### src/rtl/uart_pkg.sv
// Shared types, constants and helpers for the UART transmit path.
package uart_pkg;

  typedef enum logic [2:0] {
    IDLE,
    START,
    DATA,
    PARITY,
    STOP
  } tx_state_e;

  localparam logic LINE_IDLE = 1'b1;

  // Even parity over the low `width` bits; the parity bit makes the total count of ones even.
  function automatic logic even_parity(input logic [7:0] data, input int width);
    logic p;
    p = 1'b0;
    for (int unsigned i = 0; i < 8; i++) begin
      if (int'(i) < width) p ^= data[i];
    end
    return p;
  endfunction

endpackage

### src/rtl/uart_baud_counter.sv
// Free-running bit-period counter; bit_tick marks the last cycle of each bit period.
module uart_baud_counter #(
  parameter int CLKS_PER_BIT = 16
) (
  input  logic clk,
  input  logic rst,
  input  logic clear,
  output logic bit_tick
);

  localparam int CNT_W = (CLKS_PER_BIT > 1) ? $clog2(CLKS_PER_BIT) : 1;
  localparam logic [CNT_W-1:0] LAST = CNT_W'(CLKS_PER_BIT - 1);

  logic [CNT_W-1:0] cnt;

  always_ff @(posedge clk or posedge rst) begin
    if (rst) begin
      cnt <= '0;
    end else if (clear || cnt == LAST) begin
      cnt <= '0;
    end else begin
      cnt <= cnt + 1'b1;
    end
  end

  // Suppressed on clear so a handshake landing on a wrap cycle cannot shorten the start bit.
  assign bit_tick = (cnt == LAST) && !clear;

endmodule

### src/rtl/uart_tx_serializer.sv
// Byte-to-serial UART transmitter: start bit, LSB-first data, optional even parity, stop bit(s).
module uart_tx_serializer
  import uart_pkg::*;
#(
  parameter int CLKS_PER_BIT = 16,
  parameter int DATA_W       = 8,
  parameter int PARITY_EN    = 0,
  parameter int STOP_BITS    = 1
) (
  input  logic              clk,
  input  logic              rst,
  input  logic [DATA_W-1:0] in_data,
  input  logic              in_valid,
  output logic              in_ready,
  output logic              tx,
  output logic              busy
);

  generate
    if (CLKS_PER_BIT < 2 || CLKS_PER_BIT > 65535 || DATA_W < 5 || DATA_W > 8 ||
        PARITY_EN < 0 || PARITY_EN > 1 || (STOP_BITS != 1 && STOP_BITS != 2)) begin : g_bad_params
      $error("uart_tx_serializer: illegal parameter set");
    end
  endgenerate

  localparam int BIT_W = $clog2(DATA_W + 1);
  localparam logic [BIT_W-1:0] LAST_DATA = BIT_W'(DATA_W - 1);
  localparam logic [BIT_W-1:0] LAST_STOP = BIT_W'(STOP_BITS - 1);

  tx_state_e         state_q, state_d;
  logic              tx_q, tx_d;
  logic [DATA_W-1:0] shift_q, shift_d;
  logic              parity_q, parity_d;
  logic [BIT_W-1:0]  bit_cnt_q, bit_cnt_d;
  logic [7:0]        data_ext;
  logic              handshake;
  logic              bit_tick;

  assign in_ready  = (state_q == IDLE) && !rst;
  assign handshake = in_valid && in_ready;
  assign busy      = (state_q != IDLE);
  assign tx        = tx_q;

  uart_baud_counter #(
    .CLKS_PER_BIT(CLKS_PER_BIT)
  ) u_baud (
    .clk     (clk),
    .rst     (rst),
    .clear   (handshake),
    .bit_tick(bit_tick)
  );

  always_ff @(posedge clk or posedge rst) begin
    if (rst) begin
      state_q   <= IDLE;
      tx_q      <= LINE_IDLE;
      shift_q   <= '0;
      parity_q  <= 1'b0;
      bit_cnt_q <= '0;
    end else begin
      state_q   <= state_d;
      tx_q      <= tx_d;
      shift_q   <= shift_d;
      parity_q  <= parity_d;
      bit_cnt_q <= bit_cnt_d;
    end
  end

  // tx_d is the level of the bit being entered, so tx is registered yet changes on the bit edge.
  always_comb begin
    state_d   = state_q;
    tx_d      = tx_q;
    shift_d   = shift_q;
    parity_d  = parity_q;
    bit_cnt_d = bit_cnt_q;
    data_ext  = '0;
    data_ext[DATA_W-1:0] = in_data;

    case (state_q)
      IDLE: begin
        tx_d = LINE_IDLE;
        if (handshake) begin
          shift_d   = in_data;
          parity_d  = even_parity(data_ext, DATA_W);
          bit_cnt_d = '0;
          state_d   = START;
          tx_d      = 1'b0;
        end
      end
      START: begin
        if (bit_tick) begin
          state_d   = DATA;
          tx_d      = shift_q[0];
          bit_cnt_d = '0;
        end
      end
      DATA: begin
        if (bit_tick) begin
          shift_d = shift_q >> 1;
          if (bit_cnt_q == LAST_DATA) begin
            bit_cnt_d = '0;
            if (PARITY_EN != 0) begin
              state_d = PARITY;
              tx_d    = parity_q;
            end else begin
              state_d = STOP;
              tx_d    = LINE_IDLE;
            end
          end else begin
            bit_cnt_d = bit_cnt_q + 1'b1;
            tx_d      = shift_q[1];
          end
        end
      end
      PARITY: begin
        if (bit_tick) begin
          state_d   = STOP;
          tx_d      = LINE_IDLE;
          bit_cnt_d = '0;
        end
      end
      STOP: begin
        if (bit_tick) begin
          tx_d = LINE_IDLE;
          if (bit_cnt_q == LAST_STOP) begin
            state_d   = IDLE;
            bit_cnt_d = '0;
          end else begin
            bit_cnt_d = bit_cnt_q + 1'b1;
          end
        end
      end
      default: begin
        state_d = IDLE;
        tx_d    = LINE_IDLE;
      end
    endcase
  end

endmodule

### config.mk
export PLATFORM = asap7
export DESIGN_NAME = uart_tx_serializer
export DESIGN_NICKNAME = d
export VERILOG_FILES = /design/src/rtl/uart_pkg.sv /design/src/rtl/uart_baud_counter.sv /design/src/rtl/uart_tx_serializer.sv
export SDC_FILE = /design/constraint.sdc
export NUM_CORES = 1
export LEC_CHECK = 0
export BUFFER_PORTS_ARGS = -buffer_cell BUFx3_ASAP7_75t_R
export CORE_ASPECT_RATIO = 1.2
export CORE_MARGIN = 1.5
export CORE_UTILIZATION = 33
export CORNER = WC
export CTS_CLUSTER_SIZE = 24
export DETAILED_ROUTE_END_ITERATION = 8
export GPL_TIMING_DRIVEN = 0
export PLACE_DENSITY = 0.56
export SKIP_CTS_REPAIR_TIMING = 1
export SLEW_MARGIN = 20
export SYNTH_ARGS = -nofsm -noshare
export SYNTH_HDL_FRONTEND = slang
export SYNTH_HIERARCHICAL = 1
export SYNTH_MINIMUM_KEEP_SIZE = 0
export SYNTH_SLANG_ARGS = --single-unit
### constraint.sdc
# times in ps, capacitances in fF
create_clock -name clk -period 540 [get_ports clk]
set_clock_uncertainty 15 [all_clocks]
set_input_delay 54 -clock clk [delete_from_list [all_inputs] [get_ports clk]]
set_output_delay 54 -clock clk [all_outputs]
set_load 5 [all_outputs]
### asap7_excerpts/config.mk
# From asap7/config.mk (excerpt)
# A value set with ?= is a default, which the design's own settings replace.
export DONT_USE_CELLS          = *x1p*_ASAP7* *xp*_ASAP7*
export DONT_USE_CELLS          += SDF* ICG*
export IO_PLACER_H             ?= M4
export IO_PLACER_V             ?= M5
export PLACE_DENSITY ?= 0.60
export MIN_ROUTING_LAYER       ?= M2
export MIN_CLK_ROUTING_LAYER   ?= M4
export MAX_ROUTING_LAYER       ?= M7
### asap7_excerpts/tech.lef
# From asap7/lef/asap7_tech_1x_201209.lef (excerpt)
LAYER M1
  TYPE ROUTING ;
  DIRECTION VERTICAL ;
  PITCH 0.036 ;
  WIDTH 0.018 ;
END M1
LAYER M2
  TYPE ROUTING ;
  DIRECTION HORIZONTAL ;
  WIDTH 0.018 ;
  PITCH 0.045 0.036 ;
END M2
LAYER M3
  TYPE ROUTING ;
  DIRECTION VERTICAL ;
  PITCH 0.036 ;
  WIDTH 0.018 ;
END M3
LAYER M4
  TYPE ROUTING ;
  DIRECTION HORIZONTAL ;
  PITCH 0.048 ;
  WIDTH 0.024 ;
END M4
LAYER M5
  TYPE ROUTING ;
  DIRECTION VERTICAL ;
  PITCH 0.048 ;
  WIDTH 0.024 ;
END M5
LAYER M6
  TYPE ROUTING ;
  DIRECTION HORIZONTAL ;
  PITCH 0.064 ;
  WIDTH 0.032 ;
END M6
LAYER M7
  TYPE ROUTING ;
  DIRECTION VERTICAL ;
  PITCH 0.064 ;
  WIDTH 0.032 ;
  TYPE ROUTING ;
  DIRECTION VERTICAL ;
END M7
# From asap7/lef/asap7sc7p5t_28_R_1x_220121a.lef (excerpt)
SITE asap7sc7p5t
  CLASS CORE ;
  SIZE 0.054 BY 0.270 ;
END asap7sc7p5t
### asap7_excerpts/setRC.tcl
# From asap7/setRC.tcl (excerpt)
# Resistance in kohm and capacitance in fF, per um of wire. Final timing uses extracted values instead.
set_layer_rc -layer M2 -resistance 4.62311E-02 -capacitance 1.84542E-01
set_layer_rc -layer M3 -resistance 3.63251E-02 -capacitance 1.53955E-01
set_layer_rc -layer M4 -resistance 2.03083E-02 -capacitance 1.89434E-01
set_layer_rc -layer M5 -resistance 1.93005E-02 -capacitance 1.71593E-01
set_layer_rc -layer M6 -resistance 1.18619E-02 -capacitance 1.76146E-01
set_layer_rc -layer M7 -resistance 1.25311E-02 -capacitance 1.47030E-01
set_wire_rc -signal -resistance 3.23151E-02 -capacitance 1.73323E-01
set_wire_rc -clock -resistance 5.13971E-02 -capacitance 1.44549E-01
### asap7_excerpts/cells.lib
/* Parts of the Liberty data used for synthesis and timing (excerpt, values as in the source).
   Cells: for some kinds of gate, the type with the most total area after synthesis of the first
   run. Some cells of the worst setup path after synthesis of the first run are included. Delay
   tables are given for some arcs of that path, cut to the rows and columns near its slews and
   loads. Of an arc's conditions, only those that set its delay on the path are kept. All files have
   the units and conditions of the first. Other cells, attributes and tables are omitted. */
/* asap7/lib/NLDM/asap7sc7p5t_AO_RVT_SS_nldm_211120.lib.gz */
library (asap7sc7p5t_AO_RVT_SS_nldm_211120) {
  delay_model : table_lookup;
  capacitive_load_unit (1,ff);
  leakage_power_unit : "1pW";
  time_unit : "1ps";
  voltage_unit : "1V";
  input_threshold_pct_fall : 50;
  input_threshold_pct_rise : 50;
  nom_temperature : 100;
  nom_voltage : 0.63;
  output_threshold_pct_fall : 50;
  output_threshold_pct_rise : 50;
  slew_lower_threshold_pct_fall : 10;
  slew_lower_threshold_pct_rise : 10;
  slew_upper_threshold_pct_fall : 90;
  slew_upper_threshold_pct_rise : 90;
  operating_conditions (PVT_0P63V_100C) {
    process : 1;
    temperature : 100;
    voltage : 0.63;
  }
  lu_table_template (delay_template_7x7_x1) {
    variable_1 : input_net_transition;
    variable_2 : total_output_net_capacitance;
  }
  cell (AO21x1_ASAP7_75t_R) {
    area : 0.08748;
    leakage_power () {
      value : 1595.57;
    }
    pin (Y) {
      direction : output;
      function : "(A1 * A2) + (B)";
    }
    pin (A1) {
      direction : input;
      capacitance : 0.514506;
    }
    pin (A2) {
      direction : input;
      capacitance : 0.528252;
    }
    pin (B) {
      direction : input;
      capacitance : 0.529141;
    }
  }
  cell (AO32x1_ASAP7_75t_R) {
    area : 0.11664;
    pin (Y) {
      direction : output;
      function : "(A1 * A2 * A3) + (B1 * B2)";
      timing () {
        related_pin : "B1";
        timing_sense : positive_unate;
        timing_type : combinational;
        when : "(A1 * A2 * !A3 * B2)";
        cell_fall (delay_template_7x7_x1) {
          index_1 ("20, 40");
          index_2 ("0.72, 1.44");
          values ( \
            "46.2675, 51.5442", \
            "52.4547, 57.7129" \
          );
        }
      }
    }
    pin (A1) {
      direction : input;
      capacitance : 0.466978;
    }
    pin (A2) {
      direction : input;
      capacitance : 0.382854;
    }
    pin (A3) {
      direction : input;
      capacitance : 0.431154;
    }
    pin (B1) {
      direction : input;
      capacitance : 0.415392;
    }
    pin (B2) {
      direction : input;
      capacitance : 0.373094;
    }
  }
}
/* asap7/lib/NLDM/asap7sc7p5t_INVBUF_RVT_SS_nldm_220122.lib.gz */
library (asap7sc7p5t_INVBUF_RVT_SS_nldm_211120) {
  lu_table_template (delay_template_7x7_x1) {
    variable_1 : input_net_transition;
    variable_2 : total_output_net_capacitance;
  }
  cell (BUFx3_ASAP7_75t_R) {
    area : 0.08748;
    pin (Y) {
      direction : output;
      function : "A";
      timing () {
        related_pin : "A";
        timing_sense : positive_unate;
        timing_type : combinational;
        cell_fall (delay_template_7x7_x1) {
          index_1 ("10, 20");
          index_2 ("1.44, 2.88, 5.76");
          values ( \
            "26.432, 29.8185, 35.4588", \
            "30.0864, 33.4763, 39.1304" \
          );
        }
      }
    }
    pin (A) {
      direction : input;
      capacitance : 0.587707;
    }
  }
  cell (INVx2_ASAP7_75t_R) {
    area : 0.05832;
    pin (Y) {
      direction : output;
      function : "!A";
      timing () {
        related_pin : "A";
        timing_sense : negative_unate;
        timing_type : combinational;
        cell_rise (delay_template_7x7_x1) {
          index_1 ("20, 40");
          index_2 ("1.44, 2.88, 5.76");
          values ( \
            "14.43, 19.3887, 28.6687", \
            "19.1038, 26.0429, 36.1645" \
          );
        }
      }
    }
    pin (A) {
      direction : input;
      capacitance : 1.10936;
    }
  }
}
/* asap7/lib/NLDM/asap7sc7p5t_SEQ_RVT_SS_nldm_220123.lib */
library (asap7sc7p5t_SEQ_RVT_SS_nldm_220123) {
  lu_table_template (delay_template_7x7) {
    variable_1 : input_net_transition;
    variable_2 : total_output_net_capacitance;
  }
  cell (DFFASRHQNx1_ASAP7_75t_R) {
    area : 0.37908;
    leakage_power () {
      value : 4004.39;
    }
    pin (QN) {
      direction : output;
      function : "IQN";
      timing () {
        related_pin : "CLK";
        timing_sense : non_unate;
        timing_type : rising_edge;
        cell_fall (delay_template_7x7) {
          index_1 ("5, 10");
          index_2 ("1.44, 2.88, 5.76");
          values ( \
            "89.6984, 103.894, 124.444", \
            "91.5516, 105.75, 126.286" \
          );
        }
      }
    }
    pin (CLK) {
      direction : input;
      capacitance : 0.433982;
    }
    pin (D) {
      direction : input;
      capacitance : 0.527811;
    }
    pin (RESETN) {
      direction : input;
      capacitance : 0.704025;
    }
    pin (SETN) {
      direction : input;
      capacitance : 1.02641;
    }
    ff (IQN,IQNN) {
      clear : "!SETN";
      clocked_on : "CLK";
      next_state : "!D";
      preset : "!RESETN";
    }
  }
}
/* asap7/lib/NLDM/asap7sc7p5t_SIMPLE_RVT_SS_nldm_211120.lib.gz */
library (asap7sc7p5t_SIMPLE_RVT_SS_nldm_211120) {
  lu_table_template (delay_template_7x7_x1) {
    variable_1 : input_net_transition;
    variable_2 : total_output_net_capacitance;
  }
  cell (AND3x1_ASAP7_75t_R) {
    area : 0.08748;
    leakage_power () {
      value : 1507.8;
    }
    pin (Y) {
      direction : output;
      function : "(A * B * C)";
    }
    pin (A) {
      direction : input;
      capacitance : 0.548668;
    }
    pin (B) {
      direction : input;
      capacitance : 0.511133;
    }
    pin (C) {
      direction : input;
      capacitance : 0.510343;
    }
  }
  cell (AND3x2_ASAP7_75t_R) {
    area : 0.10206;
    pin (Y) {
      direction : output;
      function : "(A * B * C)";
      timing () {
        related_pin : "B";
        timing_sense : positive_unate;
        timing_type : combinational;
        cell_rise (delay_template_7x7_x1) {
          index_1 ("40, 80, 160");
          index_2 ("2.88, 5.76");
          values ( \
            "55.7519, 66.7686", \
            "64.8714, 76.0594", \
            "78.7302, 90.0931" \
          );
        }
      }
    }
    pin (A) {
      direction : input;
      capacitance : 0.548068;
    }
    pin (B) {
      direction : input;
      capacitance : 0.509482;
    }
    pin (C) {
      direction : input;
      capacitance : 0.542222;
    }
  }
  cell (NOR2x2_ASAP7_75t_R) {
    area : 0.1458;
    pin (Y) {
      direction : output;
      function : "(!A * !B)";
      timing () {
        related_pin : "B";
        timing_sense : negative_unate;
        timing_type : combinational;
        cell_fall (delay_template_7x7_x1) {
          index_1 ("40, 80");
          index_2 ("1.44, 2.88, 5.76, 11.52");
          values ( \
            "20.764, 25.9905, 34.0992, 48.1849", \
            "28.0662, 35.3628, 46.5631, 63.4651" \
          );
        }
      }
    }
    pin (A) {
      direction : input;
      capacitance : 1.81013;
    }
    pin (B) {
      direction : input;
      capacitance : 1.92722;
    }
  }
  cell (OR3x1_ASAP7_75t_R) {
    area : 0.08748;
    pin (Y) {
      direction : output;
      function : "(A) + (B) + (C)";
      timing () {
        related_pin : "B";
        timing_sense : positive_unate;
        timing_type : combinational;
        cell_fall (delay_template_7x7_x1) {
          index_1 ("20, 40");
          index_2 ("0.72, 1.44");
          values ( \
            "45.6194, 51.1394", \
            "49.9718, 55.5064" \
          );
        }
      }
    }
    pin (A) {
      direction : input;
      capacitance : 0.549179;
    }
    pin (B) {
      direction : input;
      capacitance : 0.510903;
    }
    pin (C) {
      direction : input;
      capacitance : 0.511424;
    }
  }
}
Yosys cells after proc, flatten, opt, wreduce, memory -nomap -nowiden:

Index checks and enable logic that the tools add are counted.

* output and inout bits: 3
* logic and storage cells: 64
* flip-flop bits (word level): 20
* input port bits: 11

* muxes and demuxes: 25
* reductions and logical operators: 17
* add/sub/neg operators: 2
* eq/ne operators: 15

Operator list (count)
* 2-to-1 mux 4 bit: 7
* 2-to-1 mux 3 bit: 7
* 2-to-1 mux 8 bit: 2
* one-hot mux 4 bit (4 select lines): 1
* one-hot mux 8 bit (2 select lines): 1
* one-hot mux 3 bit (5 select lines): 1
* inequality test 2 bit (second input constant): 6
* adder 4 x 1 -> 4 bit (second input constant): 2
* AND reduction 7 bit: 1
* equality test 3 x 2 -> 1 bit (second input constant): 2
* inequality test 2 x 1 -> 1 bit (second input constant): 3
* AND reduction 3 bit: 2
* 2-to-1 mux 1 bit: 5
* AND reduction 5 bit: 1
* equality test 4 x 3 -> 1 bit (second input constant): 1
* equality test 4 bit (second input constant): 1
* zero test 4 bit: 1
* one-hot mux 1 bit (4 select lines): 1
* nonzero test 4 bit: 1
* OR reduction 2 bit: 2
* equality test 3 x 1 -> 1 bit (second input constant): 1
* equality test 3 bit (second input constant): 1
* logical AND 1 bit: 3
* zero test 3 bit: 1
* other kinds (4): 5

Logic depth before layout (Yosys ltp):

Gate-level depths: netlist of the first run.

* word-level depth: 7
* depth in mapped cells: 11
* depth with buffers taken out: 7

Cells and area by module:

The synthesis of the first run kept the hierarchy.

Modules (own cells, without submodules)
* uart_tx_serializer: cells each 118, area an instance 15.396 um^2, instances 1
* uart_baud_counter: cells each 17, area an instance 2.726 um^2, instances 1

Worst setup path before layout of the first run:

No wires, ideal clock.

* path type: reg2reg
* start: register state_q[2]
* end: register shift_q[7]
* data required time: 514.1 ps
* path buffers: 4
* cell stages (with the launch flop): 11
* slack: -7.1 ps
* library setup time: 10.9 ps
* data arrival time: 521.2 ps
* cell sequence: DFFASRHQNx1 > BUFx2 > AND4x2 > BUFx4f > OR3x1 > INVx2 > BUFx2 > AND3x2 > NOR2x2 > AO32x1 > BUFx3

* cells in the longest elaborated chain, start to end: 7
* elaborated cells between the ends (all ways): 11
* those cells by class: eq/ne (3); mux (1); reduce/logical (7)

RTL lines
* start: declaration: RTL line uart_tx_serializer.sv:30 `tx_state_e state_q, state_d;`
* start signal: assignment: RTL line uart_tx_serializer.sv:61 `state_q <= state_d;`
* zero test 3 bit
* logical AND 1 bit: RTL line uart_tx_serializer.sv:39 `assign in_ready = (state_q == IDLE) && !rst;`
* logical AND 1 bit: RTL line uart_tx_serializer.sv:40 `assign handshake = in_valid && in_ready;`
* named net handshake: RTL line uart_tx_serializer.sv:36 `logic handshake;`
* zero test 1 bit: RTL line uart_baud_counter.sv:27 `assign bit_tick = (cnt == LAST) && !clear;`
* logical AND 1 bit: RTL line uart_baud_counter.sv:27
* named net bit_tick: RTL line uart_tx_serializer.sv:37 `logic bit_tick;`
* inequality test 2 bit (no line)
* AND reduction 3 bit (no line)
* end signal: assignment: RTL line uart_tx_serializer.sv:63 `shift_q <= shift_d;`
* end: declaration: RTL line uart_tx_serializer.sv:32 `logic [DATA_W-1:0] shift_q, shift_d;`

The timed path passes the listed nets, and every way through them passes these cells.
A chain may end at the register's enable or synchronous reset.

Worst setup path after layout of the first run:

* start: register state_q[0]
* end: register bit_cnt_q[1]

* cells in the longest elaborated chain, start to end: 7
* elaborated cells between the ends (all ways): 17
* those cells by class: eq/ne (8); mux (1); reduce/logical (8)

RTL lines
* zero test 3 bit *
* logical AND 1 bit *: RTL line uart_tx_serializer.sv:39
* logical AND 1 bit *: RTL line uart_tx_serializer.sv:40
* named net handshake: RTL line uart_tx_serializer.sv:36
* zero test 1 bit *: RTL line uart_baud_counter.sv:27
* logical AND 1 bit *: RTL line uart_baud_counter.sv:27
* named net bit_tick: RTL line uart_tx_serializer.sv:37
* inequality test 2 x 1 -> 1 bit (no line) / inequality test 2 bit (equally long branches)
* AND reduction 5 bit (no line) *
* end signal: assignment: RTL line uart_tx_serializer.sv:65 `bit_cnt_q <= bit_cnt_d;`
* end: declaration: RTL line uart_tx_serializer.sv:34 `logic [BIT_W-1:0] bit_cnt_q, bit_cnt_d;`

The timed path passes the listed nets; every way through them passes the cells marked *.

Use of the excerpt's cells after synthesis of the first run:

Cells by type
* DFFASRHQNx1: count 20, area of all instances 7.582 um^2
* AND3x1: count 12, area of all instances 1.050 um^2
* AO21x1: count 12, area of all instances 1.050 um^2
* OR3x1: count 10, area of all instances 0.875 um^2
* AO32x1: count 3, area of all instances 0.350 um^2
* NOR2x2: count 1, area of all instances 0.146 um^2
* AND3x2: count 1, area of all instances 0.102 um^2
* BUFx3: count 1, area of all instances 0.087 um^2
* INVx2: count 1, area of all instances 0.058 um^2
* other types (25): count 74, area of all instances 6.823 um^2
* total: count 135, area of all instances 18.123 um^2

Slew, load and delay along the worst setup path after synthesis of the first run:

No wires, ideal clock.

* path type: reg2reg
* clock arrival at the launching flip-flop: 0.0 ps

Arcs
* DFFASRHQNx1: pins CLK to QN, transitions rise to fall, input slew 0.0 ps, load capacitance 3.13 fF, arc delay 103.8 ps, arrival at the output 103.8 ps
* BUFx2: pins A to Y, transitions fall to fall, input slew 62.4 ps, load capacitance 6.72 fF, arc delay 61.5 ps, arrival at the output 165.3 ps
* AND4x2: pins A to Y, transitions fall to fall, input slew 41.2 ps, load capacitance 2.76 fF, arc delay 41.0 ps, arrival at the output 206.3 ps
* BUFx4f: pins A to Y, transitions fall to fall, input slew 23.9 ps, load capacitance 5.52 fF, arc delay 37.0 ps, arrival at the output 243.3 ps
* OR3x1: pins B to Y, transitions fall to fall, input slew 21.1 ps, load capacitance 1.11 fF, arc delay 48.8 ps, arrival at the output 292.1 ps
* INVx2: pins A to Y, transitions fall to rise, input slew 23.1 ps, load capacitance 0.51 fF, arc delay 11.7 ps, arrival at the output 303.9 ps
* BUFx2: pins A to Y, transitions rise to rise, input slew 11.1 ps, load capacitance 5.84 fF, arc delay 41.9 ps, arrival at the output 345.7 ps
* AND3x2: pins B to Y, transitions rise to rise, input slew 46.9 ps, load capacitance 5.44 fF, arc delay 67.2 ps, arrival at the output 412.9 ps
* NOR2x2: pins B to Y, transitions rise to fall, input slew 50.8 ps, load capacitance 4.01 fF, arc delay 32.0 ps, arrival at the output 444.9 ps
* AO32x1: pins B1 to Y, transitions fall to fall, input slew 32.7 ps, load capacitance 0.59 fF, arc delay 49.2 ps, arrival at the output 494.1 ps
* BUFx3: pins A to Y, transitions fall to fall, input slew 17.7 ps, load capacitance 0.52 fF, arc delay 27.1 ps, arrival at the output 521.2 ps

* data arrival time: 521.2 ps
* data required time: 514.1 ps
* slack: -7.1 ps

==> flow_summary.toml, run 1 <==
[outcome]
status = "complete, no violations"

[placed_design]
portBuffers = 13
gp_congestion = 0.4851
post-dp-hpwl_um = 256.1
dp_slack_ps = -42.22
placed_area_um2 = 21.87

[clock_tree]
tritoncts = "done"
clock_latency_ps = 71
cts.clk_slew.worst_paths_ps = 57
clockBufferDepth = 2
cts_sinks = 20
cts_max_level = 1
cts_root_buf = "BUFx2"
cts-buffers-inserted = 3

[routing]
vias_per_cell = 5.753
drt_pre_antenna_iters = 3
drc_errors = 0
drt-initial-drc-count = 9
totalWireLength_um = 347
m3WireLength_um = 181
antenna_left = 0
wl_per_cell_um = 1.477
m4_length_um = 26
num_vias = 1352
wl_m2_um = 129

[critical_path]
worstPathArrival_ps = 556
cp.buffers_inverters = 3
cp_top_family = "simple AND/OR/NAND/NOR gates"
cp.required_ps = 571
cpMostUsedCell = "BUFx6f"
worstSetupEndpointType = "flop"
cpMaxStageDelayCell = "DFFASRHQNx1"
cp_max_fo = 11
critPathKind = "flop to flop"
cp_cell_sequence = "BUFx6f -> AND2x2 -> AND4x2 -> BUFx6f -> OR3x1 -> INVx3 -> MAJx2 -> AND5x1 -> AO221x2"
max_stage_delay_ps = 103
start_kind = "flop"

[global_route]
overflow = 0
grt_pass1_wl_um = 580
grt_max_degree = 19
track_usage = 0.04011
grt_pass1_vias = 1297

[timing]
fmax_ghz = 1.903
tns_ps = 0
setup_slack_ps = 14.43
min_period_over_period = 0.9733
period_needed_ps = 525.6
whs_ps = 11.89
grt_setup_unrepaired = "no"
maxSlewHeadroom = 0.6157
finalHoldViolations = 0
setup_viol = 0
worst-slew-pin-transition_ps = 123.0
slew_violations = 0

[final_layout]
drive_above_1_share = 0.3333
antenna_cells = 0
layout-area-overhead-vs-synth_pct = 25.99
nFillCells = 290
fin_area_um2 = 22.83
final_nets = 189

[synth]
syn_area_per_cell_um2 = 0.1342
yosysSeqAreaShare = 0.4183
synthCells = 135
netlist_area_um2 = 18.12
ys_ff_latch = 20
synth_top_flop_cell = "DFFASRHQNx1"
synth-async-reset-ratio = 1.000
yosysWarningCount = 33
synth_cell_types = 34

[floorplanning]
die_x_um = 9.764
fp-row-count = 29
die-area_um2 = 108.5
die_y_um = 11.12
core_um2 = 52.85
start_util = 0.3429
ioPinCount = 14

[worst_hold_path]
hold_path.class = "input pin to async pin"

[power]
p_per_area_nw_per_um2 = 9636
p_leak_nw = 235.4
ir_worst_vdd_uv = 1696
power_mw = 0.2200

[run]
cap_violations = 0
-- tightest hold or removal path, delay by kind of cell --
kind / cells / cell delay [ps]
buffers and inverters: 3 / 100
-- logic make-up after synthesis --
group / after synthesis / share of synthesized area
other cells: 2 / 0.004827
compound gates: 32 / 0.1883
fa+ha+maj: 1 / 0.007241
flops: 20 / 0.4183
simple gates: 51 / 0.2792
buf+inv: 27 / 0.08447
xor+xnor: 2 / 0.01770
-- cells in the final DEF (no fill, tap or decap), types with 3 or more instances in the layout --
cell,instances
AND4x1,3
AND3x1,12
OA21x2,8
AO32x1,3
INVx1,18
BUFx3,16
AND2x2,4
BUFx2,12
TIEHIx1,20
OAI21x1,4
NAND2x1,5
OR3x1,10
NOR2x1,4
DFFASRHQNx1,20
AO21x1,12
-- flip-flops by register name, indices dropped and copies added (netlist names) --
name and flops:
bit_cnt_q 4, state_q 3, tx 1, shift_q 8, u_baud/cnt 4
-- where the power goes --
part	internal, mW	switching, mW
combinational	0.0733	0.0582
sequential	0.0562	0.0119
clock	0.00934	0.0109
total	0.139	0.0809
-- synth_stat cells (2+ instances only) --
cell | number | share of area
DFFASRHQNx1 | 20 | 0.42
AND4x1 | 3 | 0.017
AND3x1 | 12 | 0.058
AO32x1 | 3 | 0.019
AND2x2 | 4 | 0.019
OA21x2 | 8 | 0.045
NAND2x1 | 5 | 0.024
AO21x1 | 12 | 0.058
INVx1 | 19 | 0.046
OR2x4 | 2 | 0.013
OR3x1 | 10 | 0.048
NOR2x1 | 4 | 0.019
TIEHIx1 | 2 | 0.0048
AND5x1 | 2 | 0.013
OAI21x1 | 4 | 0.026
BUFx2 | 4 | 0.016
AO221x2 | 2 | 0.018
XOR2x2 | 2 | 0.018
AND4x2 | 2 | 0.013
-- worst paths after layout --
path / from / to / slack, ps / depth (start not counted)
min: rst / bit_cnt_q[3] / 12 / 3
max reg2reg: state_q[0] / bit_cnt_q[1] / 14 / 9
max: state_q[0] / bit_cnt_q[1] / 14 / 9
max in group asynchronous: rst / tx / 422 / 3
min reg2reg: tx / tx / 68 / 1
min in group clk: in_data[7] / shift_q[7] / 17 / 3
-- per-stage QoR --
stage | utilization | cells
2_1_floorplan | - | 153
3_5_place_dp | 0.4138 | 224
3_3_place_gp | 0.4138 | 224
4_1_cts | 0.4212 | 228
5_1_grt | 0.4320 | 235
6_report | 0.4320 | 235
-- area by class of cell --
class                   instances  area (um^2)  share of cell area
repair buffers                 21        1.735             0.07599
inverters                      20       0.9185             0.04023
tie cells                      20       0.8748             0.03831
flip-flops and latches         20        7.582              0.3321
clock buffers                   4       0.3937             0.01724
multi-input cells              86        9.025              0.3953
plain buffers                   6       0.6124             0.02682
well taps                      58        1.691             0.07407
-- layer usage --
layer / GRT usage / vias to the layer above / part of all wire
M1: - / 528 / -
M2: 0.07869 / 754 / 0.37
M3: 0.08733 / 59 / 0.52
M4: 0.01573 / 11 / 0.075
M5: 0.01199 / 0 / 0.026
M6: 0 / 0 / 0
M7: 0 / - / 0
No activity file was read; power rests on OpenSTA's default activity.
==> run 2: changes to the inputs <==
Settings changed: SETUP_SLACK_MARGIN from default to 40.0.
==> run 2 against run 1 <==
  * Maximum frequency is 3.9% higher
  * Routed wire length is 1.7% higher
  * Die area stayed put
  * Largest cell class unchanged
  * Worst hold slack better by 3.3 ps
  * Sequential power hardly changed
  * Sequential cell count stayed put
==> flow_summary.toml, run 2 (synthesis gave the netlist of run 1 again) <==
[outcome]
status = "complete, no violations"

[final_layout]
nFillCells = 285
reg_top3 = "shift_q: 8 flops, bit_cnt_q: 4 flops, u_baud/cnt: 4 flops"
multi_input_area_um2 = 9.083
largest_register = "shift_q"
final_util = 0.4527
final_common_cell = "BUFx2"
final_nets = 202
final_cell_mix = "BUFx2 (22), DFFASRHQNx1 (20), TIEHIx1 (20)"
drive_above_1_share = 0.3757
largest_reg_flops = 8
layout-area-overhead-vs-synth_pct = 32.02
seqCellArea_um2 = 7.582
antenna_cells = 0

[critical_path]
cp_cell_sequence = "AND2x4 -> AND4x2 -> BUFx6f -> OR3x1 -> INVx2 -> BUFx6f -> MAJx2 -> AND5x1 -> AO221x2"
worstSetupEndpointType = "flop"
cp.buffers_inverters = 3
cpMaxStageDelayCell = "DFFASRHQNx1"
critical_path_depth = 9
cp_max_fo = 8
cp.required_ps = 569
worstPathArrival_ps = 535
cp-startpoint = "state_q[1]"
r2r_cells = 9
cpMostUsedCell = "BUFx6f"
cp_top_family = "simple AND/OR/NAND/NOR gates"
critPathKind = "flop to flop"
r2r_start = "state_q[1]"
start_kind = "flop"
max_stage_delay_ps = 126

[timing]
setup_slack_ps = 34.38
setup_viol = 0
finalHoldViolations = 0
maxSlewHeadroom = 0.6198
period_needed_ps = 505.6
grt_setup_unrepaired = "yes"
tns_ps = 0
worst-slew-pin-transition_ps = 121.7
whs_ps = 15.15
fmax_ghz = 1.978
min_period_over_period = 0.9363
slew_violations = 0

[routing]
m4_length_um = 21
m3WireLength_um = 199
drt-initial-drc-count = 26
totalWireLength_um = 353
antenna_left = 0
vias_per_cell = 5.575
drc_errors = 0
routed.top_layer = "M5"
drt_pre_antenna_iters = 2
wl_per_cell_um = 1.429
num_vias = 1377
wl_m2_um = 121

[power]
ir_worst_vdd_uv = 1822
p_leak_nw = 265.5
p_per_area_nw_per_um2 = 9388

[floorplanning]
core_um2 = 52.85
die_x_um = 9.764
ioPinCount = 14
fp-row-count = 29
start_util = 0.3429
die_y_um = 11.12
die-area_um2 = 108.5

[global_route]
grt_max_degree = 19
overflow = 0
grt_pass1_vias = 1315
grt_pass1_wl_um = 580
track_usage = 0.03968

[clock_tree]
cts.clk_slew.worst_paths_ps = 53
cts_sinks = 20
clockBufferDepth = 2
tritoncts = "done"
cts_root_buf = "BUFx2"
cts_max_level = 1
cts-buffers-inserted = 3
clock_latency_ps = 68

[run]
cap_violations = 0

[worst_hold_path]
hold_path.class = "input pin to async pin"

[placed_design]
portBuffers = 13
gp_congestion = 0.5016
post-dp-hpwl_um = 254.1
dp_slack_ps = -8.300
## run 2: cell types whose count changed in the layout (fill, tap and decap cells not counted)
cell,change
BUFx2,+10
INVx3,-1
AND2x4,+1
AND2x2,-1
INVx2,+1
BUFx8,-1
BUFx3,-1
BUFx6f,+4
## run 2: area by class of cell
cell class,count,share of cell area
tie cells,20,0.03656
inverters,20,0.03778
multi-input cells,86,0.3796
flip-flops and latches,20,0.3169
well taps,58,0.07069
plain buffers,7,0.03413
repair buffers,33,0.1152
clock buffers,3,0.009141
## run 2: worst paths after layout
path,endpoint,slack [ps]
hold reg to reg,tx,67
setup / recovery,bit_cnt_q[1],34
setup reg to reg,bit_cnt_q[1],34
min in group clk,shift_q[7],19
max in group asynchronous,tx,422
hold / removal,bit_cnt_q[1],15
## run 2: power breakdown
part	leakage (nW)	internal [mW]	switching, mW	total [mW]
logic	213	0.0809	0.0606	0.142
clock network	2.83	0.00451	0.0101	0.0147
registers	50.1	0.0562	0.0120	0.0682
total	266	0.142	0.0827	0.225
## run 2: routing by layer
metal / GRT usage / vias up
M7: 0 / -
M4: 0.01244 / 13
M5: 0.01237 / 0
M3: 0.09075 / 70
M6: 0 / 0
M1: - / 553
M2: 0.07523 / 741
## run 2: worst register-to-register path, delay by kind of cell (launching register included)
kind | cells | stage delay [ps]
compound gates | 1 | 33
simple gates | 4 | 190
buf+inv | 3 | 70
flops | 1 | 126
fa+ha+maj | 1 | 49
## run 2: per-stage QoR
step | instances | total power, mW | instance area [um^2]
finish | 247 | 0.2246 | 23.93
floorplan | 153 | 0.1831 | 19.14
CTS | 227 | 0.2134 | 22.19
detailed placement | 224 | 0.1988 | 21.97
global placement | 224 | 0.1970 | 21.97
global route | 247 | 0.2336 | 23.93
==> run 3: changes to the inputs <==
Settings changed: PLACE_DENSITY 0.56 to 0.55.
Clock period 540 ps to 615 ps, I/O delays scaled along.
==> run 3 against run 2 <==
  * Routed wire length shrank 0.85%
  * First-iteration DRC count fell by 7.7%
  * Total power down 14%
  * Largest cell class unchanged
==> flow_summary.toml, run 3 (synthesis gave the netlist of run 1 again) <==
[outcome]
status = "complete, no violations"

[worst_hold_path]
hold_path.class = "input pin to async pin"

[clock_tree]
clock_latency_ps = 70
tritoncts = "done"
cts-buffers-inserted = 3
cts_root_buf = "BUFx2"
cts_sinks = 20
cts_max_level = 1
clockBufferDepth = 2
cts.clk_slew.worst_paths_ps = 55

[final_layout]
final_util = 0.4386
layout-area-overhead-vs-synth_pct = 27.92
antenna_cells = 0
nFillCells = 268
final_cell_mix = "DFFASRHQNx1 (20), TIEHIx1 (20), INVx1 (19)"
reg_top3 = "shift_q: 8 flops, bit_cnt_q: 4 flops, u_baud/cnt: 4 flops"
largest_reg_flops = 8
drive_above_1_share = 0.3389
largest_register = "shift_q"
final_nets = 192

[routing]
wl_per_cell_um = 1.471
antenna_left = 0
vias_per_cell = 5.672
num_vias = 1350
drt_pre_antenna_iters = 2
drt-initial-drc-count = 24
drc_errors = 0
totalWireLength_um = 350

[placed_design]
gp_congestion = 0.5088
dp_slack_ps = -33.48
post-dp-hpwl_um = 261.1
portBuffers = 13

[global_route]
grt_pass1_vias = 1306
grt_pass1_wl_um = 587
grt_max_degree = 19
track_usage = 0.04026
overflow = 0

[floorplanning]
fp-row-count = 29
start_util = 0.3429
core_um2 = 52.85
die_y_um = 11.12
ioPinCount = 14
die_x_um = 9.764
die-area_um2 = 108.5

[timing]
finalHoldViolations = 0
worst-slew-pin-transition_ps = 109.6
setup_slack_ps = 52.45
min_period_over_period = 0.9147
setup_viol = 0
period_needed_ps = 562.6
grt_setup_unrepaired = "no"
slew_violations = 0
maxSlewHeadroom = 0.6576
tns_ps = 0
fmax_ghz = 1.778

[power]
power_mw = 0.1940
ir_worst_vdd_uv = 1722
p_leak_nw = 242.0
p_per_area_nw_per_um2 = 8370

[critical_path]
start_kind = "flop"
cp.required_ps = 645
worstPathArrival_ps = 592
worstSetupEndpointType = "flop"
cp_max_fo = 11
critPathKind = "flop to flop"

[run]
cap_violations = 0
-- run 3: cell count changes in the layout (fill, tap and decap cells not counted) --
cell	change
BUFx6f	-2
AND2x4	-1
BUFx3	-1
BUFx2	-8
INVx2	-1
AND2x2	+1
BUFx4f	+1
INVx1	+1
BUFx8	+1
-- run 3: layout make-up --
| type | instances | area (um^2) | area share |
|---|---|---|---|
| Inverter | 20 | 0.8894 | 0.03836 |
| Timing Repair Buffer | 23 | 1.983 | 0.08553 |
| Tap cell | 58 | 1.691 | 0.07296 |
| Buffer | 7 | 0.7436 | 0.03208 |
| Tie cell | 20 | 0.8748 | 0.03774 |
| Multi-Input combinational cell | 86 | 9.025 | 0.3893 |
| Clock buffer | 4 | 0.3937 | 0.01698 |
| Sequential cell | 20 | 7.582 | 0.3270 |
-- run 3: final timing paths --
check	from	endpoint	slack [ps]	cells past startpoint
min in group clk	in_data[7]	shift_q[7]	25	3
setup reg to reg	state_q[0]	bit_cnt_q[1]	52	10
hold / removal	rst	state_q[2]	7	3
setup / recovery	state_q[0]	bit_cnt_q[1]	52	10
hold reg to reg	tx	tx	67	1
max in group asynchronous	rst	tx	481	4
-- run 3: critical path, cell delays in order, from the launching register on --
cell         delay [ps]
DFFASRHQNx1         102
BUFx6f               40
AND2x2               41
AND4x2               40
BUFx6f               35
OR3x1                49
INVx2                12
BUFx2                46
MAJx2                59
AND5x1               63
AO221x2              33
-- run 3: report_power, final --
part / internal [mW] / switching [mW] / total (mW)
Combinational: 0.0653 / 0.0509 / 0.116
Clock: 0.00820 / 0.00922 / 0.0174
Sequential: 0.0494 / 0.0108 / 0.0602
Total: 0.123 / 0.0709 / 0.194
-- run 3: per-layer routing --
metal / wire, um / GRT usage / vias up
M7: 0 / 0 / -
M3: 194 / 0.08990 / 43
M2: 127 / 0.07783 / 760
M4: 16 / 0.01170 / 13
M1: - / - / 534
M6: 0 / 0 / 0
M5: 12 / 0.01469 / 0
-- run 3: metrics by stage --
step / hold slack (ps) / cell area [um^2] / instances
after floorplan: 31.09 / 18.91 / 153
after global placement: 62.31 / 21.74 / 224
after detailed placement: 63.49 / 21.74 / 224
after CTS: -24.72 / 22.13 / 228
after global routing: 1.500 / 23.18 / 238
final: 6.858 / 23.18 / 238
